--- src/rtl/shift_lane_arbiter.sv ---
// shift_lane_arbiter: round-robin owner of one serial shift lane shared by two
// parallel-word requesters. A granted word is shifted out MSB-first with
// first/last strobes, followed by a fixed idle gap before the next grant.
module shift_lane_arbiter #(
    parameter int WIDTH = 4,
    parameter int GAP   = 1
) (
    input  logic             clk,
    input  logic             rst,
    input  logic [WIDTH-1:0] in0_data,
    input  logic             in0_valid,
    output logic             in0_ready,
    input  logic [WIDTH-1:0] in1_data,
    input  logic             in1_valid,
    output logic             in1_ready,
    output logic             ser_out,
    output logic             ser_valid,
    output logic             ser_first,
    output logic             ser_last,
    output logic             grant_id,
    output logic             busy
);
    localparam int CW = ($clog2(WIDTH) > 1) ? $clog2(WIDTH) : 1;
    localparam int GW = ($clog2(GAP + 1) > 1) ? $clog2(GAP + 1) : 1;
    localparam logic [CW-1:0] CNT_LAST = CW'(WIDTH - 1);
    localparam logic [GW-1:0] GAP_LAST = GW'((GAP > 0) ? GAP - 1 : 0);

    typedef enum logic [1:0] {S_IDLE, S_SHIFT, S_GAP} state_t;

    state_t           state_q, state_d;
    logic [WIDTH-1:0] sr_q, sr_d;
    logic [CW-1:0]    cnt_q, cnt_d;
    logic [GW-1:0]    gcnt_q, gcnt_d;
    logic             prio_q, prio_d;
    logic             grant_q, grant_d;
    logic             idle, shifting, req_any, win;

    // Arbitration: a tie goes to prio, otherwise the sole requester wins.
    always_comb begin
        idle      = (state_q == S_IDLE);
        shifting  = (state_q == S_SHIFT);
        req_any   = in0_valid | in1_valid;
        win       = (in0_valid && in1_valid) ? prio_q : in1_valid;
        in0_ready = idle && in0_valid && !win;
        in1_ready = idle && in1_valid && win;
    end

    // Next-state logic: load on handshake, shift WIDTH bits, then idle gap.
    always_comb begin
        state_d = state_q;
        sr_d    = sr_q;
        cnt_d   = cnt_q;
        gcnt_d  = gcnt_q;
        prio_d  = prio_q;
        grant_d = grant_q;
        case (state_q)
            S_IDLE: begin
                if (req_any) begin
                    sr_d    = win ? in1_data : in0_data;
                    grant_d = win;
                    prio_d  = !win;
                    cnt_d   = '0;
                    state_d = S_SHIFT;
                end
            end
            S_SHIFT: begin
                sr_d  = {sr_q[WIDTH-2:0], 1'b0};
                cnt_d = cnt_q + 1'b1;
                if (cnt_q == CNT_LAST) begin
                    if (GAP > 0) begin
                        state_d = S_GAP;
                        gcnt_d  = '0;
                    end else begin
                        state_d = S_IDLE;
                    end
                end
            end
            S_GAP: begin
                gcnt_d = gcnt_q + 1'b1;
                if (gcnt_q == GAP_LAST) state_d = S_IDLE;
            end
            default: state_d = S_IDLE;
        endcase
    end

    // State registers; reset wins over a same-cycle handshake and aborts a frame.
    always_ff @(posedge clk) begin
        if (rst) begin
            state_q <= S_IDLE;
            sr_q    <= '0;
            cnt_q   <= '0;
            gcnt_q  <= '0;
            prio_q  <= 1'b0;
            grant_q <= 1'b0;
        end else begin
            state_q <= state_d;
            sr_q    <= sr_d;
            cnt_q   <= cnt_d;
            gcnt_q  <= gcnt_d;
            prio_q  <= prio_d;
            grant_q <= grant_d;
        end
    end

    // Serial strobes are only live while shifting.
    always_comb begin
        ser_out   = shifting && sr_q[WIDTH-1];
        ser_valid = shifting;
        ser_first = shifting && (cnt_q == '0);
        ser_last  = shifting && (cnt_q == CNT_LAST);
        grant_id  = grant_q;
        busy      = !idle;
    end
endmodule

--- config.mk ---
export PLATFORM = asap7
export DESIGN_NAME = shift_lane_arbiter
export DESIGN_NICKNAME = d
export VERILOG_FILES = /design/src/rtl/shift_lane_arbiter.sv
export SDC_FILE = /design/constraint.sdc
export NUM_CORES = 1
export LEC_CHECK = 0
export BUFFER_PORTS_ARGS = -buffer_cell BUFx2_ASAP7_75t_R
export CORE_MARGIN = 1
export CORE_UTILIZATION = 51
export CORNER = TC
export CTS_CLUSTER_DIAMETER = 30
export CTS_CLUSTER_SIZE = 10
export DETAILED_ROUTE_END_ITERATION = 12
export PLACE_DENSITY = 0.79
export SKIP_CTS_REPAIR_TIMING = 1
export SLEW_MARGIN = 20
export SYNTH_ARGS = -nofsm -noshare
export SYNTH_HDL_FRONTEND = slang
export SYNTH_SLANG_ARGS = --single-unit
--- constraint.sdc ---
# times in ps, capacitances in fF
create_clock -name clk -period 250 [get_ports clk]
set_input_delay 75 -clock clk [delete_from_list [all_inputs] [get_ports clk]]
set_output_delay 75 -clock clk [all_outputs]
set_load 5 [all_outputs]
==> results of run 1 <==
## placed cells by master, fill, tap and decap left out
master     n
NOR2x2     1
OA211x2    1
AND2x2     1
NAND2x2    4
INVx3      2
AOI21x1    4
OR3x1      1
DFFHQNx1  11
AND4x1     1
NAND2x1    3
OAI22x1    3
OA21x2     6
BUFx6f     3
OR2x6      1
BUFx4f     1
AND3x1     6
NOR2x1     2
INVx1      5
OA22x2     3
INVx2      1
AOI211x1   2
AND3x2     2
OR4x2      1
NAND3x1    1
OAI21x1    1
BUFx3     18
BUFx2     16
## how the worst min path moves through the flow
stage,start,to,slack (ps),cells after the start
after floorplan,prio_q,prio_q,59,1
after global placement,prio_q,prio_q,62,1
after detailed placement,prio_q,prio_q,61,1
after CTS,in0_data[1],sr_q[1],56,3
after global routing,in0_data[3],sr_q[3],55,3
final,in0_data[1],sr_q[1],56,3
## per-layer routing
layer,track usage,vias to the layer above,routed length [µm]
M1,-,299,-
M2,0.1054,347,54
M3,0.1044,27,73
M4,0.03129,9,18
M5,0.04513,0,10
M6,0,0,0
M7,0,-,0
## metrics by stage
stage	instance area, µm²	setup WS (ps)	cells	utilization	setup TNS [ps]
3_3_place_gp	11.75	-9.130	120	0.6978	-9.130
4_1_cts	12.04	-39.43	124	0.7152	-210.1
5_1_grt	12.96	-38.79	131	0.7697	-194.4
3_5_place_dp	11.75	-11.24	120	0.6978	-11.24
6_report	12.96	-32.80	131	0.7697	-144.6
2_1_floorplan	9.156	2.538	66	-	0
## layout make-up
| type | count | area (µm²) | area share |
|---|---|---|---|
| Multi-Input combinational cell | 44 | 5.161 | 0.3982 |
| Inverter | 8 | 0.4228 | 0.03262 |
| Tap cell | 30 | 0.8748 | 0.06749 |
| Sequential cell | 11 | 3.208 | 0.2475 |
| Timing Repair Buffer | 34 | 3.003 | 0.2317 |
| Clock buffer | 4 | 0.2916 | 0.02250 |
## state kept, by name, summed over array words and instances (netlist names)
signal    cells
cnt_q         2
gcnt_q        1
grant_id      1
prio_q        1
sr_q          4
state_q       2
## cells by family after synthesis
| kind of cell | count (synthesis) |
|---|---|
| buffers and inverters | 11 |
| flip-flops | 11 |
| AO/OA/AOI/OAI | 20 |
| AND/OR/NAND/NOR | 24 |
## worst max-delay path, cell delays in order (launching register included)
cell and delay, ps:
DFFHQNx1 58, BUFx3 27, OR4x2 48, INVx1 11
BUFx3 23
## report_power, final
group          internal, W  switching (W)  leakage, nW   total, W
Combinational    0.0000226      0.0000230         9.34  0.0000456
Sequential       0.0000570     0.00000225         2.46  0.0000593
Clock            0.0000162      0.0000169        0.273  0.0000331
==> results by group, run 1 <==
Yosys
  • Synth cell count leaders: DFFHQNx1 (11), AND3x1 (6), OA21x2 (6), INVx1 (5)
  • Async SR Flop Fraction: 0
  • Seq/Total Area, Yosys: 0.3503
  • #FFs+latches synth: 11
  • Simple-gate area share of the yosys netlist: 0.2866
  • Cell with the most instances after synthesis: DFFHQNx1
  • XOR/XNOR share of the synthesized area: 0
  • Cell taking the most area after synthesis: DFFHQNx1
  • Synth warnings: 1
  • Avg Cell Area, Syn: 0.1387 µm²
  • Mapped Nets: 78
  • Synth top area cells: DFFHQNx1 (35%), OA21x2 (6.7%), NAND2x2 (6.4%), AND3x1 (5.7%), AOI21x1 (5.1%)
  • Compound-Gate Fraction of Synth Area: 0.2771
  • Cells after Synth: 66
  • Synth unique cells: 25
  • Top FF cell, synth: DFFHQNx1
  • Adder-cell share of the synthesized area: 0
  • Post-Syn Area: 9.156 µm²
  • Area share of the largest cell type after synthesis: 0.3503
  • Main combinational cell family by area after synthesis: simple AND/OR/NAND/NOR gates

Routing
  • DRT iter0 DRCs: 4
  • Final WL: 157 µm
  • Vias per inst: 5.206
  • Drt wl/cell: 1.198 µm
  • # DRC: 0
  • Post-DRT Antenna Nets: 0
  • Pre-antenna DRT Iters: 2
  • Vias: 682

Timing
  • RSZ-0062 raised after global routing: true
  • Fmax achieved: 3536 MHz
  • Layout Skew: 2.477 ps
  • Worst slew margin: 0.8295
  • Slew Limit Fails: 0
  • Setup violations, final: 7
  • Final Hold Fails: 0
  • Final hold slack: 56.28 ps
  • Worst setup margin: -32.80 ps
  • Minimum clock period: 282.8 ps
  • Worst-margin pin slew: 54.57 ps
  • Final cycle utilization of the critical path: 1.131

Placement
  • Detailed Place HPWL: 129.5 µm
  • Buffers on Ports: 19
  • GP Congestion: 0.5097

Finish
  • Fraction of layout instances using a drive strength above 1: 0.6040
  • Inserted Diodes: 0
  • Nets: 114
  • # fillers: 91
  • Area grow syn2layout: 41.56%

CTS
  • Total CTS buffers: 3
  • Clock Latency Late Sink: 40 ps
  • Clk slew on worst S/H paths: 20 ps
  • CTS Sinks: 11
  • Clk buf depth: 2
  • H-tree Lvls: 1
  • CTS tree: done
  • CTS root buf: BUFx2

GRT
  • Number of global-route vias before repair: 656
  • Tot GR Track Use: 0.05757
  • GRT Residual Overflow: 0
  • First-pass GRT wire length: 259 µm
  • Largest net degree at the start of global routing: 9

Worst hold path
  • Worst min-delay path class: in -> reg

Pwr
  • Worst vdd rail ir drop: 3.178 mV
  • Tot Pwr: 0.0001380 W
  • Static Leakage: 12.08 nW
  • Power per cell area: 10,640 nW/µm²

Flow run
  • Max-cap violations: 0

Setup path
  • R2R Setup Slk: 35 ps
  • Critical Setup Path Class: reg -> out
  • Worst R2R Path Depth: 5
  • Worst Setup EP: ser_last
  • Worst endpoint required time: 175 ps
  • Reg-to-reg endpoint: cnt_q[1]
  • CP max FO: 3
  • Startpoint Class: flip-flop
  • Crit path launch: state_q[0]
  • Reg2reg start: state_q[1]
  • Data arrival, critical path: 208 ps
  • Setup crit end kind: output port

Floorplan
  • Die Y: 6.237 µm
  • Core region area: 16.84 µm²
  • Die width: 6.237 µm
  • Die area: 38.90 µm²
  • Row count: 15
  • Initial core utilization: 0.5437
  • I/O pin count: 20

Run status
  • Failing checks: setup timing
  • Status: complete, but fails checks
No activity file was read; power rests on OpenSTA's default activity.
==> inputs of run 2 (changes only) <==
==> constraint.sdc (replaced) <==
# times in ps, capacitances in fF
create_clock -name clk -period 320 [get_ports clk]
set_input_delay 96 -clock clk [delete_from_list [all_inputs] [get_ports clk]]
set_output_delay 96 -clock clk [all_outputs]
set_load 5 [all_outputs]
==> run 2 against run 1 <==
Against the previous run: the run now ends clean; die area stayed put; routed wire length is 7.0% lower; critical path depth is 1 higher; sequential share of layout area is 2.7 points higher; non-clock buffer count is 11 lower; core utilization is 7.5 points lower; via count is 4.8% lower; setup slack better by 43 ps; clock skew is 0.20 ps lower; flip-flop and latch count stayed put.
==> results by group, run 2 (synthesis gave the netlist of run 1 again) <==
Run status
  • Status: finished, final reports clean

Routing
  • # DRC: 0 (unchanged)
  • Drt wl/cell: 1.217 µm (+1.5%)
  • Vias per inst: 5.408 (+3.9%)
  • M3 routed WL: 67 µm (-8.2%)
  • Post-DRT Antenna Nets: 0 (unchanged)
  • M2 Wirelength: 52 µm (-3.7%)
  • DRT iter0 DRCs: 9 (+5)
  • Routed wl M4: 18 µm (unchanged)
  • Pre-antenna DRT Iters: 2 (unchanged)
  • Vias: 649 (-4.8%)
  • Final WL: 146 µm (-7.0%)

CTS
  • Clk slew on worst S/H paths: 20 ps (about the same)
  • H-tree Lvls: 1 (unchanged)
  • Clk buf depth: 2 (unchanged)
  • CTS Sinks: 11 (unchanged)
  • Total CTS buffers: 3 (unchanged)
  • CTS tree: done
  • Clock Latency Late Sink: 40 ps (about the same)
  • CTS root buf: BUFx2

Finish
  • Fraction of layout instances using a drive strength above 1: 0.5556 (-0.04840)
  • Most frequent cells in the layout: BUFx2 (23), DFFHQNx1 (11), AND3x1 (6), OA21x2 (6), INVx1 (5)
  • Final cell count without fillers: 120 (-8.4%)
  • Inserted Diodes: 0 (unchanged)
  • Commonest non-fill, non-tap cell in the layout: BUFx2
  • Biggest regs: sr_q x4, cnt_q x2, state_q x2
  • Area grow syn2layout: 27.71%
  • # fillers: 95 (+4.4%)
  • Top reg by flops: sr_q
  • Nets: 103 (-9.6%)
  • Max reg flops: 4 (unchanged)

Placement
  • Placed insts: 116 (-3.3%)
  • Detailed Place HPWL: 127.3 µm (-1.7%)
  • GP Congestion: 0.5111 (+0.27%)
  • Buffers on Ports: 19 (unchanged)
  • Pre-CTS setup slack: 10.50 ps (+21.73 ps)

Setup path
  • Worst-path cell chain: BUFx2 > NAND2x1 > NAND2x2 > AND4x1 > BUFx2
  • Setup crit end kind: output port
  • Worst path max stage delay: 33 ps (-26 ps)
  • Slowest CP cell: AND4x1
  • Worst endpoint required time: 224 ps (+49 ps)
  • Worst path most repeated cell: BUFx2
  • Startpoint Class: input pin
  • Data arrival, critical path: 214 ps (+6 ps)
  • Critical Setup Path Class: in -> out
  • Crit path launch: in0_valid
  • Reg2reg start: state_q[1]
  • CP max FO: 3 (unchanged)

Timing
  • Final hold slack: 60.93 ps (+4.652 ps)
  • Worst slew margin: 0.8322 (+0.002728)
  • Final Hold Fails: 0 (unchanged)
  • Slew Limit Fails: 0 (unchanged)
  • Fmax achieved: 3223 MHz
  • Minimum clock period: 310.2 ps
  • Setup_tns: 0 ps (+144.6 ps)
  • Worst setup margin: 9.777 ps (+42.58 ps)
  • Worst-margin pin slew: 53.69 ps (-0.8728 ps)
  • Setup violations, final: 0 (-7)
  • RSZ-0062 raised after global routing: false
  • Layout Skew: 2.272 ps (-0.2045 ps)
  • Final cycle utilization of the critical path: 0.9694

Floorplan
  • Core region area: 16.84 µm² (unchanged)
  • I/O pin count: 20 (unchanged)
  • Die Y: 6.237 µm (unchanged)
  • Row count: 15 (unchanged)
  • Die width: 6.237 µm (unchanged)
  • Initial core utilization: 0.5437 (unchanged)
  • Die area: 38.90 µm² (unchanged)

Worst hold path
  • Worst min-delay path startpoint: prio_q
  • Worst min-delay path class: reg -> reg

GRT
  • Largest net degree at the start of global routing: 9 (unchanged)
  • GRT Residual Overflow: 0 (unchanged)
  • First-pass GRT wire length: 247 µm (-4.6%)
  • Number of global-route vias before repair: 641 (-2.3%)
  • Tot GR Track Use: 0.05294 (-0.004630)

Pwr
  • Static Leakage: 9.777 nW (-19%)
  • Power per cell area: 8712 nW/µm² (-18%)
  • Worst vdd rail ir drop: 2.141 mV (-33%)

Flow run
  • Max-cap violations: 0 (unchanged)
==> run 2: cell types whose count changed in the layout (fill, tap and decap cells not counted) <==
| cell | before | now |
|---|---|---|
| BUFx2 | 16 | 23 |
| BUFx3 | 18 | 4 |
| BUFx4f | 1 | 0 |
| BUFx6f | 3 | 0 |
==> run 2: where the power goes <==
group	leakage, nW	internal (W)	switching [W]	total (W)
Clock	0.273	0.0000126	0.0000133	0.0000259
Combinational	7.04	0.0000128	0.0000163	0.0000291
Sequential	2.46	0.0000445	0.00000232	0.0000469
==> run 2: stage by stage <==
stage | utilization | power [W] | instance area (µm²)
floorplan | - | 0.00007050 | 9.156
detailed placement | 0.6771 | 0.00007766 | 11.40
global route | 0.6944 | 0.0001049 | 11.69
global placement | 0.6771 | 0.00007728 | 11.40
CTS | 0.6944 | 0.0001024 | 11.69
finish | 0.6944 | 0.0001019 | 11.69
==> run 2: final cells by class <==
cell class / instances / area (µm²) / area share
Multi-Input combinational cell: 44 / 5.161 / 0.4414
Clock buffer: 4 / 0.2916 / 0.02494
Sequential cell: 11 / 3.208 / 0.2743
Timing Repair Buffer: 23 / 1.735 / 0.1484
Inverter: 8 / 0.4228 / 0.03616
Tap cell: 30 / 0.8748 / 0.07481
==> run 2: critical path, delay by kind of cell <==
| family | cells | cell delay [ps] |
|---|---|---|
| buffers and inverters | 2 | 47 |
| and+or+nand+nor | 3 | 70 |
==> run 2: layer usage <==
layer	up-vias	global-route usage	share of wire
M1	277	-	-
M2	334	0.09319	0.36
M3	30	0.1044	0.46
M4	8	0.03013	0.12
M5	0	0.03325	0.041
M6	0	0	0
M7	-	0	0
==> run 2: worst paths after layout <==
path	endpoint	depth (start not counted)	slack, ps
setup / recovery	in0_ready	5	10
hold / removal	prio_q	1	61
setup reg to reg	cnt_q[1]	4	122
hold reg to reg	prio_q	1	61
==> inputs of run 3 (changes only) <==
--- a/config.mk
+++ b/config.mk
@@ -12,7 +12,8 @@
 export CTS_CLUSTER_DIAMETER = 30
 export CTS_CLUSTER_SIZE = 10
 export DETAILED_ROUTE_END_ITERATION = 12
-export PLACE_DENSITY = 0.79
+export PLACE_DENSITY = 0.88
+export REMOVE_ABC_BUFFERS = 1
 export SKIP_CTS_REPAIR_TIMING = 1
 export SLEW_MARGIN = 20
 export SYNTH_ARGS = -nofsm -noshare
==> run 3 against run 2 <==
Against the previous run: global-route usage hardly changed; setup slack better by 0.73 ps; via count is 3.9% higher.
==> results by group, run 3 (synthesis gave the netlist of run 1 again) <==
Floorplan
  • Initial core utilization: 0.5437 (unchanged)
  • Die Y: 6.237 µm (unchanged)
  • Die width: 6.237 µm (unchanged)
  • I/O pin count: 20 (unchanged)
  • Row count: 15 (unchanged)
  • Die area: 38.90 µm² (unchanged)
  • Core region area: 16.84 µm² (unchanged)

Worst hold path
  • Worst min-delay path class: reg -> reg
  • Worst min-delay path startpoint: prio_q

CTS
  • CTS Sinks: 11 (unchanged)
  • CTS root buf: BUFx2
  • Clock Latency Late Sink: 39 ps (about the same)
  • Clk buf depth: 2 (unchanged)
  • CTS tree: done
  • Total CTS buffers: 3 (unchanged)
  • Clk slew on worst S/H paths: 20 ps (about the same)
  • H-tree Lvls: 1 (unchanged)

Pwr
  • Reg power frac: 0.461 (about the same)
  • Power share of the clock group: 0.251 (-0.003)
  • Static Leakage: 9.777 nW (unchanged)
  • Comb pwr share: 0.288 (+0.003)
  • Power per cell area: 8696 nW/µm² (-0.18%)
  • Worst vdd rail ir drop: 1.785 mV (-17%)
  • Sw Share: 0.3117 (-0.001425)
  • Int Pwr: 0.00006998 W (about the same)
  • NetSw: 0.00003169 W (-0.63%)

Timing
  • Setup_tns: 0 ps (unchanged)
  • Fmax achieved: 3231 MHz (+0.24%)
  • RSZ-0062 raised after global routing: false
  • Final Hold Fails: 0 (unchanged)
  • Setup violations, final: 0 (unchanged)
  • Final cycle utilization of the critical path: 0.9672 (-0.002282)
  • Layout Skew: 2.058 ps (-0.2139 ps)
  • Worst slew margin: 0.8295 (-0.002678)
  • Final hold slack: 62.37 ps (+1.444 ps)
  • Worst-margin pin slew: 54.55 ps (+0.8568 ps)
  • Minimum clock period: 309.5 ps (-0.7301 ps)
  • Slew Limit Fails: 0 (unchanged)

Run status
  • Status: finished, final reports clean

Placement
  • GP Congestion: 0.4906 (-4.0%)
  • Buffers on Ports: 19 (unchanged)
  • Area post-placement: 11.40 µm² (unchanged)
  • Detailed Place HPWL: 132.2 µm (+3.8%)

Setup path
  • CP max FO: 6 (+3)
  • Critical Setup Path Class: reg -> out
  • Setup crit end kind: output port
  • Crit path launch: state_q[0]
  • Startpoint Class: flip-flop
  • Reg2reg start: state_q[1]
  • Worst endpoint required time: 224 ps (about the same)
  • Data arrival, critical path: 213 ps (about the same)

Routing
  • Vias per inst: 5.617 (+3.9%)
  • Vias: 674 (+3.9%)
  • Drt wl/cell: 1.225 µm (+0.68%)
  • Post-DRT Antenna Nets: 0 (unchanged)
  • DRT iter0 DRCs: 5 (-4)
  • # DRC: 0 (unchanged)
  • Pre-antenna DRT Iters: 2 (unchanged)
  • Final WL: 147 µm (+0.68%)

Finish
  • Fraction of layout instances using a drive strength above 1: 0.5556 (unchanged)
  • Commonest non-fill, non-tap cell in the layout: BUFx2
  • Area grow syn2layout: 27.71% (unchanged)
  • Nets: 103 (unchanged)
  • Inserted Diodes: 0 (unchanged)
  • Final instance area: 11.69 µm² (unchanged)
  • Biggest regs: sr_q x4, cnt_q x2, state_q x2
  • Most frequent cells in the layout: BUFx2 (23), DFFHQNx1 (11), AND3x1 (6), OA21x2 (6), INVx1 (5)
  • Utilization after layout: 0.6944 (unchanged)
  • Top reg by flops: sr_q
  • # fillers: 101 (+6.3%)
  • Max reg flops: 4 (unchanged)

GRT
  • Number of global-route vias before repair: 673 (+5.0%)
  • Tot GR Track Use: 0.05296 (about the same)
  • First-pass GRT wire length: 256 µm (+3.6%)
  • GRT Residual Overflow: 0 (unchanged)
  • Largest net degree at the start of global routing: 9 (unchanged)

Flow run
  • Max-cap violations: 0 (unchanged)
## run 3: cell counts in the layout (fill, tap and decap cells not counted)
Identical to the previous run, type by type.
## run 3: layer usage
metal	vias up	global-route usage	wire length (µm)
M1	277	-	-
M2	352	0.09129	50
M3	34	0.1142	75
M4	11	0.03244	15
M5	0	0.02019	6
M6	0	0	0
M7	-	0	0
## run 3: worst paths after layout
kind | endpoint | slack (ps) | cells after the start
max | ser_first | 11 | 5
min reg2reg | prio_q | 62 | 1
min | prio_q | 62 | 1
max reg2reg | cnt_q[1] | 120 | 4
## run 3: cell type report
class | instances | area (µm²) | share of cell area
Multi-Input combinational cell | 44 | 5.161 | 0.4414
Tap cell | 30 | 0.8748 | 0.07481
Timing Repair Buffer | 23 | 1.735 | 0.1484
Clock buffer | 4 | 0.2916 | 0.02494
Sequential cell | 11 | 3.208 | 0.2743
Inverter | 8 | 0.4228 | 0.03616
## run 3: critical path, stage by stage, from the launching register on
cell	delay [ps]
DFFHQNx1	68
INVx2	22
NAND2x2	20
INVx3	12
AND3x1	24
BUFx2	28
## run 3: power groups by stage
stage	clock network (W)	registers (W)	logic, W
floorplan	0	0.0000487	0.0000201
global placement	0	0.0000484	0.0000289
detailed placement	0	0.0000485	0.0000294
CTS	0.0000254	0.0000469	0.0000294
global route	0.0000269	0.0000470	0.0000305
finish	0.0000255	0.0000469	0.0000293
## run 3: metrics by stage
step,total power [W],worst slack [ps],cells
2_1_floorplan,0.00006880,30.54,63
3_3_place_gp,0.00007726,15.07,116
3_5_place_dp,0.00007780,12.20,116
4_1_cts,0.0001017,11.23,120
5_1_grt,0.0001044,3.501,120
6_report,0.0001017,10.51,120
